### config.mk
export PLATFORM = asap7
export DESIGN_NAME = count_display_scan
export DESIGN_NICKNAME = d
export VERILOG_FILES = /design/src/rtl/count_display_scan.sv
export SDC_FILE = /design/constraint.sdc
export NUM_CORES = 1
export LEC_CHECK = 0
export BUFFER_PORTS_ARGS = -buffer_cell BUFx4_ASAP7_75t_R
export CAP_MARGIN = 25
export CORE_MARGIN = 2
export CORE_UTILIZATION = 40
export CORNER = BC
export CTS_CLUSTER_SIZE = 10
export DETAILED_ROUTE_END_ITERATION = 8
export SYNTH_ARGS = -nofsm -noshare
export SYNTH_HDL_FRONTEND = slang
export SYNTH_SLANG_ARGS = --single-unit
export TNS_END_PERCENT = 20
### constraint.sdc
# times in ps, capacitances in fF
create_clock -name clk -period 360 [get_ports clk]
set_clock_uncertainty 20 [all_clocks]
set_input_delay 0 -clock clk [delete_from_list [all_inputs] [get_ports clk]]
set_output_delay 0 -clock clk [all_outputs]
set_load 2 [all_outputs]
### src/rtl/count_display_scan.sv
// Two-digit common-anode seven-segment scanner for a 4-bit count (0-15).
// Captures count once per frame and inserts an all-off guard cycle at every digit switch.
module count_display_scan #(
  parameter int unsigned REFRESH_DIV   = 100000,
  parameter bit          BLANK_LEADING = 1'b1
) (
  input  logic       clk,
  input  logic       reset,
  input  logic [3:0] count,
  output logic [6:0] seg,
  output logic [1:0] an
);

  localparam int unsigned PW = $clog2(REFRESH_DIV);

  typedef enum logic {
    DIG_ONES = 1'b0,
    DIG_TENS = 1'b1
  } digit_t;

  logic [PW-1:0] prescale;
  digit_t        digit_sel;
  logic [3:0]    shown_val;

  logic          tick;
  logic          tens;
  logic [3:0]    ones;
  logic [3:0]    digit;
  logic [6:0]    lit_seg;
  logic [1:0]    lit_an;

  assign tick = (prescale == PW'(REFRESH_DIV - 1));
  assign tens = (shown_val >= 4'd10);
  assign ones = tens ? (shown_val - 4'd10) : shown_val;

  function automatic logic [6:0] enc(input logic [3:0] d);
    case (d)
      4'd0:    enc = 7'h40;
      4'd1:    enc = 7'h79;
      4'd2:    enc = 7'h24;
      4'd3:    enc = 7'h30;
      4'd4:    enc = 7'h19;
      4'd5:    enc = 7'h12;
      4'd6:    enc = 7'h02;
      4'd7:    enc = 7'h78;
      4'd8:    enc = 7'h00;
      4'd9:    enc = 7'h10;
      default: enc = 7'h7F;
    endcase
  endfunction

  // Output pattern for a lit (non-guard) cycle of the currently selected digit.
  always_comb begin
    lit_an = 2'b10;
    digit  = ones;
    if (digit_sel == DIG_TENS) begin
      lit_an = 2'b01;
      digit  = {3'b000, tens};
    end
    lit_seg = enc(digit);
    if (digit_sel == DIG_TENS && !tens && BLANK_LEADING) begin
      lit_an  = '1;
      lit_seg = '1;
    end
  end

  always_ff @(posedge clk or negedge reset) begin
    if (!reset) begin
      prescale  <= '0;
      digit_sel <= DIG_ONES;
      shown_val <= '0;
      an        <= '1;
      seg       <= '1;
    end else if (tick) begin
      prescale  <= '0;
      digit_sel <= (digit_sel == DIG_ONES) ? DIG_TENS : DIG_ONES;
      if (digit_sel == DIG_TENS)
        shown_val <= count;
      an        <= '1;
      seg       <= '1;
    end else begin
      prescale  <= prescale + PW'(1);
      an        <= lit_an;
      seg       <= lit_seg;
    end
  end

endmodule

==> results by group, run 1 <==
Run status
  • Status: finished, final reports clean

CTS
  • CTS Root Cell: BUFx2
  • Clock-pin slew on the worst setup and hold paths: 20 ps
  • CTS resizes: 0
  • Clock Latency Late Sink: 37 ps
  • Total setup buffers inserted after CTS: 0
  • H-tree depth: 2
  • Hold buffer count at cts: 16
  • CTS tree: built
  • Longest Clk Path Bufs: 2
  • Num CTS Buffers: 5
  • Clock sink count: 31

Route
  • Routed WL: 385 um
  • Routed length per placed instance: 1.458 um
  • 1st-iter DRT viols: 28
  • Number of remaining DRC errors: 0
  • DR vias/cell: 5.765
  • Antenna-violating nets left: 0
  • Via Count: 1522
  • Detailed Routing Iterations Pass 1: 2

Synthesis
  • Cell area after synthesis: between 20 and 25 sq um
  • Yosys reg bits: 31
  • Synth cell types: 29
  • Post-Syn Area per Cell: 0.1574 sq um
  • Syn. warnings: 1
  • Seq/Total Area, Yosys: 50.44%
  • Mapped Cells: 148

Setup path
  • Crit start category: flop
  • CP top delay family: simple AND/OR/NAND/NOR gates
  • Crit Path Category: reg2reg
  • Crit path max fanout: 16
  • Slowest CP cell: DFFASRHQNx1
  • Critical Path End Type: flop
  • Largest stage delay, worst path: 59 ps
  • WP data arrival: 243 ps
  • Critical path buffer and inverter count: 1
  • CP cell instances: OR5x1 > INVx1 > AND5x2 > XNOR2x2
  • Critical Path RT: roughly 360 ps

Placement
  • Pre-CTS WS: around 120 ps
  • Placed cells: 240
  • GPL Wtd Cong: 0.5284
  • # port buffers: 14
  • Hpwl dp: 276.6 um

STA
  • Max-slew violation count: 0
  • Setup TNS: 0 ps
  • Tmin final: 239.3 ps
  • Final worst setup slack: 120.7 ps
  • RSZ-0062 raised after global routing: no
  • Max-slew headroom: 65.97%
  • Final period util: about two thirds
  • Worst-Margin Slew: 108.9 ps
  • WHS: 9.398 ps
  • Final setup fails: 0
  • Final hold violation count: 0
  • Fmax: approximately 4.2 GHz

Power and ir drop
  • Logic gate share of total power: 6.3%
  • Clk pwr share: 48.9%
  • Sw Ratio: between 20% and 30%
  • Static Leak: 14.98 nW
  • Sequential share of power: 44.8%
  • P_int: 0.0001346 W
  • Final Power: approximately 0.00019 W
  • Peak VDD IR: about 0.0018 V
  • Power per cell area: 6376 nW/um^2
  • Switch Pwr: approximately 0.000051 W

Job
  • # Max-Cap Violations: 0

Floorplanning
  • Core region area: between 50 and 60 sq um
  • Initial core utilization: 42.28%
  • I/O pins: 15
  • Number of core rows: 27
  • Die area: 135.3 sq um
  • Die X: 11.63 um
  • DIE HEIGHT: about 12 um

GRT
  • First-pass GRT wire length: approximately 650 um
  • Vias in the first global route: 1526
  • Total track usage: 3.632%
  • Pin count of the biggest net entering global routing: 32
  • Global route overflow: 0

Cells and area
  • Nets: 215
  • Final std cells w/o fill: 264
  • Share of layout cells above drive strength 1: 32.38%
  • Area Growth Syn to Fin: 24.66%
  • Number of antenna diodes: 0
  • Fill count: 283

Min path
  • HP Class: in2async
layout make-up:
cell class,instances,area [sq um],area share [%]
Sequential cell,31,11.75,40.46
Multi-Input combinational cell,89,10.06,34.64
Timing Repair Buffer,30,2.595,8.936
Tap cell,54,1.575,5.422
Tie cell,31,1.356,4.669
Inverter,21,0.9185,3.163
Clock buffer,8,0.7873,2.711
metal layers:
metal / track usage (%) / up-vias / routed length, um
M1: - / 588 / -
M2: 6.982 / 863 / 145
M3: 7.786 / 59 / 200
M4: 1.203 / 12 / 24
M5: 1.658 / 0 / 15
M6: 0 / 0 / 0
M7: 0 / - / 0
registers in the layout (all words and copies together) (netlist names):
name	cells
seg	7
prescale	17
an	2
digit_sel	1
shown_val	4
final timing paths:
check	from	end	slack, ps	cells after the start
setup / recovery	prescale[0]$_DFF_PN0_	digit_sel$_DFFE_PN0P_	121	4
hold / removal	reset	prescale[12]$_DFF_PN0_	9	5
min in group clk	count[1]	shown_val[1]$_DFFE_PN0P_	10	7
setup reg to reg	prescale[0]$_DFF_PN0_	digit_sel$_DFFE_PN0P_	121	4
hold reg to reg	prescale[0]$_DFF_PN0_	prescale[0]$_DFF_PN0_	25	0
max in group asynchronous	reset	seg[6]$_DFF_PN1_	260	5
tightest hold or removal path: cells and delay by family:
kind	cells	cell delay, ps
buf+inv	5	96
cell usage after synthesis (all sizes together):
cell       count  area share, %
OAI21          4            2.0
INV           21            3.9
AO22           1           0.56
OR2            3            1.1
AOI21          5            2.5
DFFASRHQN     31             50
OR3           12            4.5
NOR2           9            3.4
AO221          3            2.0
AND5           1            1.3
OR4            5            2.3
NAND3          1           0.69
AND2           7            2.6
XOR2           8            5.5
BUF            6            2.3
AOI211         1           0.75
XNOR2          6            4.1
TIEHI          1           0.19
NOR3           1           0.69
OA21           1           0.44
AO21           6            2.3
OR5            2            1.0
AND3           5            1.9
MAJ            1           0.56
AND4           7            3.1
stage by stage:
step | util, % | cell area, sq um
3_5_place_dp | 49.15 | 27.09
6_report | 52.70 | 29.04
5_1_grt | 52.70 | 29.04
2_1_floorplan | - | 24.61
3_3_place_gp | 49.15 | 27.09
4_1_cts | 52.70 | 29.04
power by group through the flow:
stage | Clock [W] | Sequential, W | Combinational (W)
2_1_floorplan | 0 | 0.0000857 | 0.00000307
3_3_place_gp | 0 | 0.0000857 | 0.00000775
3_5_place_dp | 0 | 0.0000857 | 0.00000787
4_1_cts | 0.0000917 | 0.0000830 | 0.0000116
5_1_grt | 0.0000959 | 0.0000829 | 0.0000126
6_report | 0.0000905 | 0.0000830 | 0.0000117
logic make-up (layout without fill, tap and decap cells):
| logic type | count (synthesis) | after routing | share of synthesized area (%) |
|---|---|---|---|
| AOI/OAI and AO/OA | 21 | 21 | 10.51 |
| other | 1 | 31 | 0.1877 |
| buffers and inverters | 27 | 59 | 6.195 |
| adders and majority gates | 1 | 1 | 0.5632 |
| and+or+nand+nor | 53 | 53 | 22.47 |
| xor gates and xnor gates | 14 | 14 | 9.637 |
| DFF | 31 | 31 | 50.44 |
layout by cell type, fill, tap and decap left out, types with 2 or more instances in the layout:
master and count:
INVx1 21, OR3x1 12, OR2x2 3, DFFASRHQNx1 31
AO21x1 6, OAI21x1 4, TIEHIx1 31, XOR2x2 8
XNOR2x2 6, AND4x1 7, AND3x1 5, AO221x2 2
OR5x1 2, BUFx2 22, BUFx4 14, NOR2x1 9
AND2x2 7, OR4x1 4, AOI21x1 5, BUFx8 2
No activity file was read; power rests on OpenSTA's default activity.
==> run 2: changes to the inputs <==
--- a/config.mk
+++ b/config.mk
@@ -5,6 +5,7 @@
 export SDC_FILE = /design/constraint.sdc
 export NUM_CORES = 1
 export LEC_CHECK = 0
+export ABC_AREA = 1
 export BUFFER_PORTS_ARGS = -buffer_cell BUFx4_ASAP7_75t_R
 export CAP_MARGIN = 25
 export CORE_MARGIN = 2
==> constraint.sdc (replaced) <==
# times in ps, capacitances in fF
create_clock -name clk -period 210 [get_ports clk]
set_clock_uncertainty 20 [all_clocks]
set_input_delay 0 -clock clk [delete_from_list [all_inputs] [get_ports clk]]
set_output_delay 0 -clock clk [all_outputs]
set_load 2 [all_outputs]
==> run 2 against run 1 <==
Compared with the run above: critical path depth increased by 2; largest power group unchanged; via count increased by 8.5%; non-clock buffer count increased by 13; die area increased by 11%; worst setup slack got worse by 110 ps; count of clock-buffer cells in the layout decreased by 1.
==> results by group, run 2 <==
Run status
  • Status: finished, final reports clean (unchanged)

Placement
  • GPL Wtd Cong: 0.5362 (was 0.5284)
  • Hpwl dp: 309.7 um (was 276.6 um)
  • Post-place instance area: 32.21 sq um (was 27.09 sq um)
  • # port buffers: 14 (unchanged)

CTS
  • H-tree depth: 2 (unchanged)
  • Clock sink count: 31 (unchanged)
  • Clock-pin slew on the worst setup and hold paths: 23 ps (was 20 ps)
  • Total setup buffers inserted after CTS: 0 (unchanged)
  • Clock Latency Late Sink: 38 ps (was 37 ps)
  • Num CTS Buffers: 5 (unchanged)
  • CTS Root Cell: BUFx2 (unchanged)
  • CTS tree: built (unchanged)
  • Longest Clk Path Bufs: 2 (unchanged)

Synthesis
  • Main synth FF type: DFFASRHQNx1 (unchanged)
  • Share of flip-flops with an asynchronous set or reset: 100.0% (unchanged)
  • Syn. warnings: 1 (unchanged)
  • Top cell type's share of synthesized area: 43.01% (was 50.44%)
  • Most frequent cell after synthesis: DFFASRHQNx1 (unchanged)
  • Cell area after synthesis: 27.32 sq um (was 23.30 sq um)
  • Mapped Cells: 182 (was 148)
  • Synth top cells by count: DFFASRHQNx1, INVx1, NAND2x1 (was DFFASRHQNx1, INVx1, OR3x1)
  • Seq/Total Area, Yosys: 43.01% (was 50.44%)
  • Cell accounting for the most synthesized area: DFFASRHQNx1 (unchanged)
  • Synth area leaders: DFFASRHQNx1, NAND2x1, XOR2x2 (was DFFASRHQNx1, XOR2x2, OR3x1)
  • Post-Syn Area per Cell: 0.1501 sq um (was 0.1574 sq um)
  • Synth cell types: 30 (was 29)
  • Yosys reg bits: 31 (unchanged)

STA
  • Worst-Margin Slew: 109.6 ps (was 108.9 ps)
  • Max-slew headroom: 65.74% (was 65.97%)
  • Final hold violation count: 0 (unchanged)
  • RSZ-0062 raised after global routing: no (unchanged)
  • Setup TNS: 0 ps (unchanged)
  • Max-slew violation count: 0 (unchanged)
  • Fmax: 4.980 GHz (was 4.178 GHz)
  • Tmin final: 200.8 ps (was 239.3 ps)
  • Final setup fails: 0 (unchanged)
  • Final period util: 95.62% (was 66.48%)

Cells and area
  • Reg area: 11.75 sq um (unchanged)
  • Registers with the most flip-flops: prescale (17), seg (7), shown_val (4) (unchanged)
  • Top reg by flops: prescale (unchanged)
  • Area of the multi-input gates: 13.87 sq um (was 10.06 sq um)
  • Share of layout cells above drive strength 1: 35.25% (was 32.38%)
  • Area Growth Syn to Fin: 26.84% (was 24.66%)
  • Number of antenna diodes: 0 (unchanged)
  • Commonest non-fill, non-tap cells in the layout: DFFASRHQNx1, TIEHIx1, INVx1, BUFx2, NAND2x1 (was DFFASRHQNx1, TIEHIx1, BUFx2, INVx1, BUFx4)
  • Fill count: 381 (was 283)
  • Nets: 266 (was 215)
  • Cell area after layout: 34.66 sq um (was 29.04 sq um)
  • Max FFs per register: 17 (unchanged)

Floorplanning
  • Core region area: 66.48 sq um (was 55.11 sq um)
  • DIE HEIGHT: 12.26 um (was 11.63 um)
  • Die X: 12.26 um (was 11.63 um)
  • Die area: 150.4 sq um (was 135.3 sq um)
  • Initial core utilization: 41.10% (was 42.28%)
  • Number of core rows: 30 (was 27)
  • I/O pins: 15 (unchanged)

Setup path
  • Slowest CP cell: DFFASRHQNx1 (unchanged)
  • Critical Path End Type: flop (unchanged)
  • Largest stage delay, worst path: 56 ps (was 59 ps)
  • Crit path max fanout: 6 (was 16)
  • WP data arrival: 205 ps (was 243 ps)
  • CP top delay family: simple AND/OR/NAND/NOR gates (unchanged)
  • CP cell instances: NOR2x2 > NAND2x2 > NOR2x2 > NAND2x2 > OAI21x1 > NOR2x2 (was OR5x1 > INVx1 > AND5x2 > XNOR2x2)
  • Crit start category: flop (unchanged)
  • Critical path buffer and inverter count: 0 (was 1)
  • Crit Path Category: reg2reg (unchanged)
  • Critical Path RT: 214 ps (was 364 ps)
  • R2R Setup Slk: 9 ps (was 121 ps)
  • Most used cell, CP: NOR2x2

Route
  • Antenna-violating nets left: 0 (unchanged)
  • Detailed Routing Iterations Pass 1: 2 (unchanged)
  • Routed WL: 417 um (was 385 um)
  • Via Count: 1651 (was 1522)
  • M3 WL: 205 um (was 200 um)
  • M2 Wirelength: 170 um (was 145 um)
  • Number of remaining DRC errors: 0 (unchanged)
  • DR vias/cell: 5.143 (was 5.765)
  • M4 WL: 29 um (was 24 um)
  • 1st-iter DRT viols: 33 (was 28)
  • Routed length per placed instance: 1.299 um (was 1.458 um)

GRT
  • First-pass GRT wire length: 728 um (was 649 um)
  • Global route overflow: 0 (unchanged)
  • Vias in the first global route: 1604 (was 1526)
  • Pin count of the biggest net entering global routing: 32 (unchanged)
  • Total track usage: 3.697% (was 3.632%)

Power and ir drop
  • P_int: 0.0002378 W (was 0.0001346 W)
  • Clk pwr share: 50.7% (was 48.9%)
  • Peak VDD IR: 0.002676 V (was 0.001810 V)
  • Logic gate share of total power: 6.0% (was 6.3%)
  • Sequential share of power: 43.3% (was 44.8%)
  • Switch Pwr: 0.00009054 W (was 0.00005055 W)
  • Power per cell area: 9474 nW/um^2 (was 6376 nW/um^2)
  • Sw Ratio: 27.57% (was 27.29%)
  • Static Leak: 19.14 nW (was 14.98 nW)

Job
  • # Max-Cap Violations: 0 (unchanged)

Min path
  • HP Class: in2async (unchanged)
run 2: cell types whose count changed in the layout (fill, tap and decap cells not counted), moves of 7 or more:
cell,delta
OR3x1,-12
OAI21x1,+9
NOR2x2,+7
NAND2x2,+7
BUFx3,+8
NAND2x1,+24
INVx1,+7
NAND3x1,+8
run 2: kinds of logic after synthesis:
group	Yosys count	share of synthesized area (%)
AO/OA/AOI/OAI	20	8.645
XOR/XNOR	12	7.044
adder cells (fa/ha/maj)	1	0.4803
buffers and inverters	33	6.617
flip-flops	31	43.01
other	1	0.1601
AND/OR/NAND/NOR	84	34.04
run 2: layout make-up:
type | instances | area share, %
inverter | 30 | 3.912
tap | 60 | 5.048
sequential | 31 | 33.91
tie | 31 | 3.912
clock buffer | 7 | 2.230
clock inverter | 1 | 0.2103
multi-input combinational | 118 | 40.01
timing repair buffer | 43 | 10.77
run 2: tightest hold or removal path, cell delays in order:
cell and delay, ps:
BUFx2 10, BUFx2 11, BUFx2 11, BUFx4 16, BUFx2 46
run 2: worst paths after layout:
check | start | endpoint | depth (start not counted)
setup reg to reg | prescale[0]$_DFF_PN0_ | prescale[9]$_DFF_PN0_ | 6
max in group asynchronous | reset | seg[2]$_DFF_PN1_ | 5
hold / removal | reset | prescale[14]$_DFF_PN0_ | 5
hold reg to reg | prescale[0]$_DFF_PN0_ | prescale[0]$_DFF_PN0_ | 0
setup / recovery | prescale[0]$_DFF_PN0_ | prescale[9]$_DFF_PN0_ | 6
min in group clk | count[3] | shown_val[3]$_DFFE_PN0P_ | 7
run 2: power groups by stage:
stage          registers (W)   logic [W]  clock network (W)
3_5_place_dp        0.000147   0.0000132                  0
3_3_place_gp        0.000147   0.0000132                  0
4_1_cts             0.000142   0.0000195           0.000170
5_1_grt             0.000142   0.0000211           0.000177
2_1_floorplan       0.000147  0.00000465                  0
6_report            0.000142   0.0000197           0.000167
run 2: layer usage:
layer	share of wire, %	global-route usage (%)	vias to the layer above
M7	0	0	-
M6	0	0	0
M5	2.6	1.166	0
M4	7.0	1.692	9
M3	49	7.305	43
M2	41	7.871	911
M1	-	-	688
run 2: what timing repair did:
item                                    in CTS  in global routing
gates resized for setup                      0                  1
endpoints found under the setup margin       0                  7
hold endpoints to repair                    35                  0
hold buffers                                20                  0
run 2: through the flow:
| step | instances | setup slack (ps) | hold WS, ps | total power, W | util [%] |
|---|---|---|---|---|---|
| 2_1_floorplan | 212 | 11.94 | -45.79 | 0.0001515 | - |
| 3_3_place_gp | 292 | 11.48 | -7.438 | 0.0001600 | 48.44 |
| 3_5_place_dp | 292 | 8.785 | -7.495 | 0.0001600 | 48.44 |
| 4_1_cts | 320 | 5.031 | 8.937 | 0.0003318 | 51.91 |
| 5_1_grt | 321 | 2.364 | 7.380 | 0.0003406 | 52.13 |
| 6_report | 321 | 9.202 | 7.202 | 0.0003283 | 52.13 |
==> run 3: changes to the inputs <==
--- a/config.mk
+++ b/config.mk
@@ -8,6 +8,7 @@
 export ABC_AREA = 1
 export BUFFER_PORTS_ARGS = -buffer_cell BUFx4_ASAP7_75t_R
 export CAP_MARGIN = 25
+export CORE_ASPECT_RATIO = 1.2
 export CORE_MARGIN = 2
 export CORE_UTILIZATION = 40
 export CORNER = BC
==> constraint.sdc (replaced) <==
# times in ps, capacitances in fF
create_clock -name clk -period 210 [get_ports clk]
set_clock_uncertainty 20 [all_clocks]
set_input_delay 0 -clock clk [delete_from_list [all_inputs] [get_ports clk]]
set_output_delay 0 -clock clk [all_outputs]
set_load 5 [all_outputs]
==> run 3 against run 2 <==
Compared with the run above: worst hold slack lost 2.8 ps; total power shrank 4.2%; maximum frequency shrank 0.61%; largest cell class unchanged.
==> results by group, run 3 (synthesized netlist as in run 2, its figures left out) <==
Placement
  • GPL Wtd Cong: 0.5282 (was 0.5362)
  • # port buffers: 14 (unchanged)
  • Post-place instance area: 32.18 sq um (was 32.21 sq um)
  • Placed cells: 295 (was 292)
  • Hpwl dp: 305.9 um (was 309.7 um)

GRT
  • First-pass GRT wire length: 706 um (was 728 um)
  • Total track usage: 3.606% (was 3.697%)
  • Vias in the first global route: 1548 (was 1604)
  • Pin count of the biggest net entering global routing: 32 (unchanged)
  • Global route overflow: 0 (unchanged)

Setup path
  • Critical Path End Type: flop (unchanged)
  • CP cell instances: NOR2x2 > NAND2x2 > NOR2x2 > NAND2x1 > OAI21x1 > NAND2x2 (was NOR2x2 > NAND2x2 > NOR2x2 > NAND2x2 > OAI21x1 > NOR2x2)
  • Crit Path Category: reg2reg (unchanged)
  • Largest stage delay, worst path: 55 ps (was 56 ps)
  • Crit start category: flop (unchanged)
  • Slowest CP cell: DFFASRHQNx1 (unchanged)
  • Critical Path RT: 217 ps (was 214 ps)
  • Crit path max fanout: 6 (unchanged)
  • Reg2reg path depth: 6 (unchanged)
  • WP data arrival: 209 ps (was 205 ps)

Route
  • Routed length per placed instance: 1.247 um (was 1.299 um)
  • Detailed Routing Iterations Pass 1: 2 (unchanged)
  • DR vias/cell: 5.139 (was 5.143)
  • Routed WL: 404 um (was 417 um)
  • Number of remaining DRC errors: 0 (unchanged)
  • Via Count: 1665 (was 1651)
  • Antenna-violating nets left: 0 (unchanged)
  • 1st-iter DRT viols: 24 (was 33)
  • M2 Wirelength: 164 um (was 170 um)
  • M4 WL: 20 um (was 29 um)
  • M3 WL: 207 um (was 205 um)

STA
  • Final setup fails: 0 (unchanged)
  • Fmax: 4.950 GHz (was 4.980 GHz)
  • Setup TNS: 0 ps (unchanged)
  • Max-slew violation count: 0 (unchanged)
  • Max-slew headroom: 64.34% (was 65.74%)
  • RSZ-0062 raised after global routing: no (unchanged)
  • Worst-Margin Slew: 114.1 ps (was 109.6 ps)
  • Final period util: 96.20% (was 95.62%)
  • Tmin final: 202.0 ps (was 200.8 ps)
  • Final hold violation count: 0 (unchanged)

Cells and area
  • Number of antenna diodes: 0 (unchanged)
  • Top reg by flops: prescale (unchanged)
  • Cell area after layout: 34.48 sq um (was 34.66 sq um)
  • Registers with the most flip-flops: prescale (17), seg (7), shown_val (4) (unchanged)
  • Nets: 265 (was 266)
  • Max FFs per register: 17 (unchanged)
  • Final std cells w/o fill: 324 (was 321)
  • Share of layout cells above drive strength 1: 34.62% (was 35.25%)
  • Commonest non-fill, non-tap cells in the layout: DFFASRHQNx1, TIEHIx1, INVx1, BUFx2, NAND2x1 (unchanged)
  • Area Growth Syn to Fin: 26.20% (was 26.84%)

CTS
  • CTS tree: built (unchanged)
  • Total setup buffers inserted after CTS: 0 (unchanged)
  • Clock sink count: 31 (unchanged)
  • CTS Root Cell: BUFx2 (unchanged)
  • Clock Latency Late Sink: 38 ps (about the same)
  • CTS resizes: 0 (unchanged)
  • H-tree depth: 2 (unchanged)
  • Longest Clk Path Bufs: 2 (unchanged)
  • Num CTS Buffers: 5 (unchanged)
  • Clock-pin slew on the worst setup and hold paths: 23 ps (about the same)

Power and ir drop
  • Static Leak: 18.72 nW (was 19.14 nW)
  • Logic gate share of total power: 6.2% (was 6.0%)
  • Final Power: 0.0003144 W (was 0.0003283 W)
  • Sw Ratio: 29.09% (was 27.57%)
  • Peak VDD IR: 0.002192 V (was 0.002676 V)
  • Switch Pwr: 0.00009148 W (was 0.00009054 W)
  • P_int: 0.0002229 W (was 0.0002378 W)
  • Sequential share of power: 45.2% (was 43.3%)
  • Clk pwr share: 48.6% (was 50.7%)
  • Power per cell area: 9119 nW/um^2 (was 9474 nW/um^2)

Floorplanning
  • I/O pins: 15 (unchanged)
  • Initial core utilization: 42.44% (was 41.10%)
  • Number of core rows: 32 (was 30)
  • DIE HEIGHT: 13.05 um (was 12.26 um)
  • Die X: 11.54 um (was 12.26 um)
  • Die area: 150.7 sq um (was 150.4 sq um)
  • Core region area: 64.39 sq um (was 66.48 sq um)

Min path
  • HP Class: in2async (unchanged)

Run status
  • Status: finished, final reports clean (unchanged)

Job
  • # Max-Cap Violations: 0 (unchanged)
run 3: cell types whose count changed in the layout (fill, tap and decap cells not counted):
cell     before  now
BUFx2        25   26
BUFx6f        1    0
BUFx8         1    0
INVx3         2    1
INVx4         0    1
NAND2x1      24   25
NAND2x2       7    6
run 3: worst paths after layout:
kind | start | endpoint | slack [ps]
max | prescale[0]$_DFF_PN0_ | shown_val[1]$_DFFE_PN0P_ | 8
max in group asynchronous | reset | an[0]$_DFF_PN1_ | 108
min in group clk | count[3] | shown_val[3]$_DFFE_PN0P_ | 10
min | reset | shown_val[3]$_DFFE_PN0P_ | 4
min reg2reg | prescale[0]$_DFF_PN0_ | prescale[0]$_DFF_PN0_ | 19
max reg2reg | prescale[0]$_DFF_PN0_ | shown_val[1]$_DFFE_PN0P_ | 8
run 3: metal layers:
layer  vias to the layer above  global-route usage, %  part of all wire (%)
M2                         932                  7.552                    41
M5                           0                  1.484                   3.2
M1                         686                      -                     -
M6                           0                      0                     0
M4                          11                  1.389                   5.0
M7                           -                      0                     0
M3                          36                  7.163                    51
run 3: per-stage QoR:
step           setup slack [ps]  hold slack (ps)  util (%)
2_1_floorplan             11.94           -45.79         -
3_3_place_gp              12.13           -7.579     49.98
3_5_place_dp              9.629           -7.278     49.98
4_1_cts                   4.430            7.621     53.42
5_1_grt                  0.3630            4.748     53.56
6_report                  7.972            4.383     53.56
run 3: power by group through the flow:
stage	Combinational, W	Clock, W	Sequential (W)
6_report	0.0000196	0.000153	0.000142
5_1_grt	0.0000212	0.000163	0.000142
4_1_cts	0.0000195	0.000157	0.000142
3_5_place_dp	0.0000132	0	0.000147
3_3_place_gp	0.0000131	0	0.000147
2_1_floorplan	0.00000465	0	0.000147
run 3: final cells by class:
cell class	instances	area (sq um)
Clock buffer	7	0.6707
Timing Repair Buffer	42	3.587
Inverter	30	1.356
Clock inverter	1	0.08748
Fill cell	343	29.90
Tie cell	31	1.356
Multi-Input combinational cell	118	13.81
Tap cell	64	1.866
Sequential cell	31	11.75
run 3: timing repair:
item | CTS | global route
hold buffers | 20 | 0
endpoints found under the hold margin | 35 | 0
setup endpoints to repair | 0 | 3
run 3: critical path: cells and delay by family, from the launching register on:
family | cells | cell delay [ps]
AND/OR/NAND/NOR | 5 | 98
flip-flops | 1 | 55
AO/OA/AOI/OAI | 1 | 14
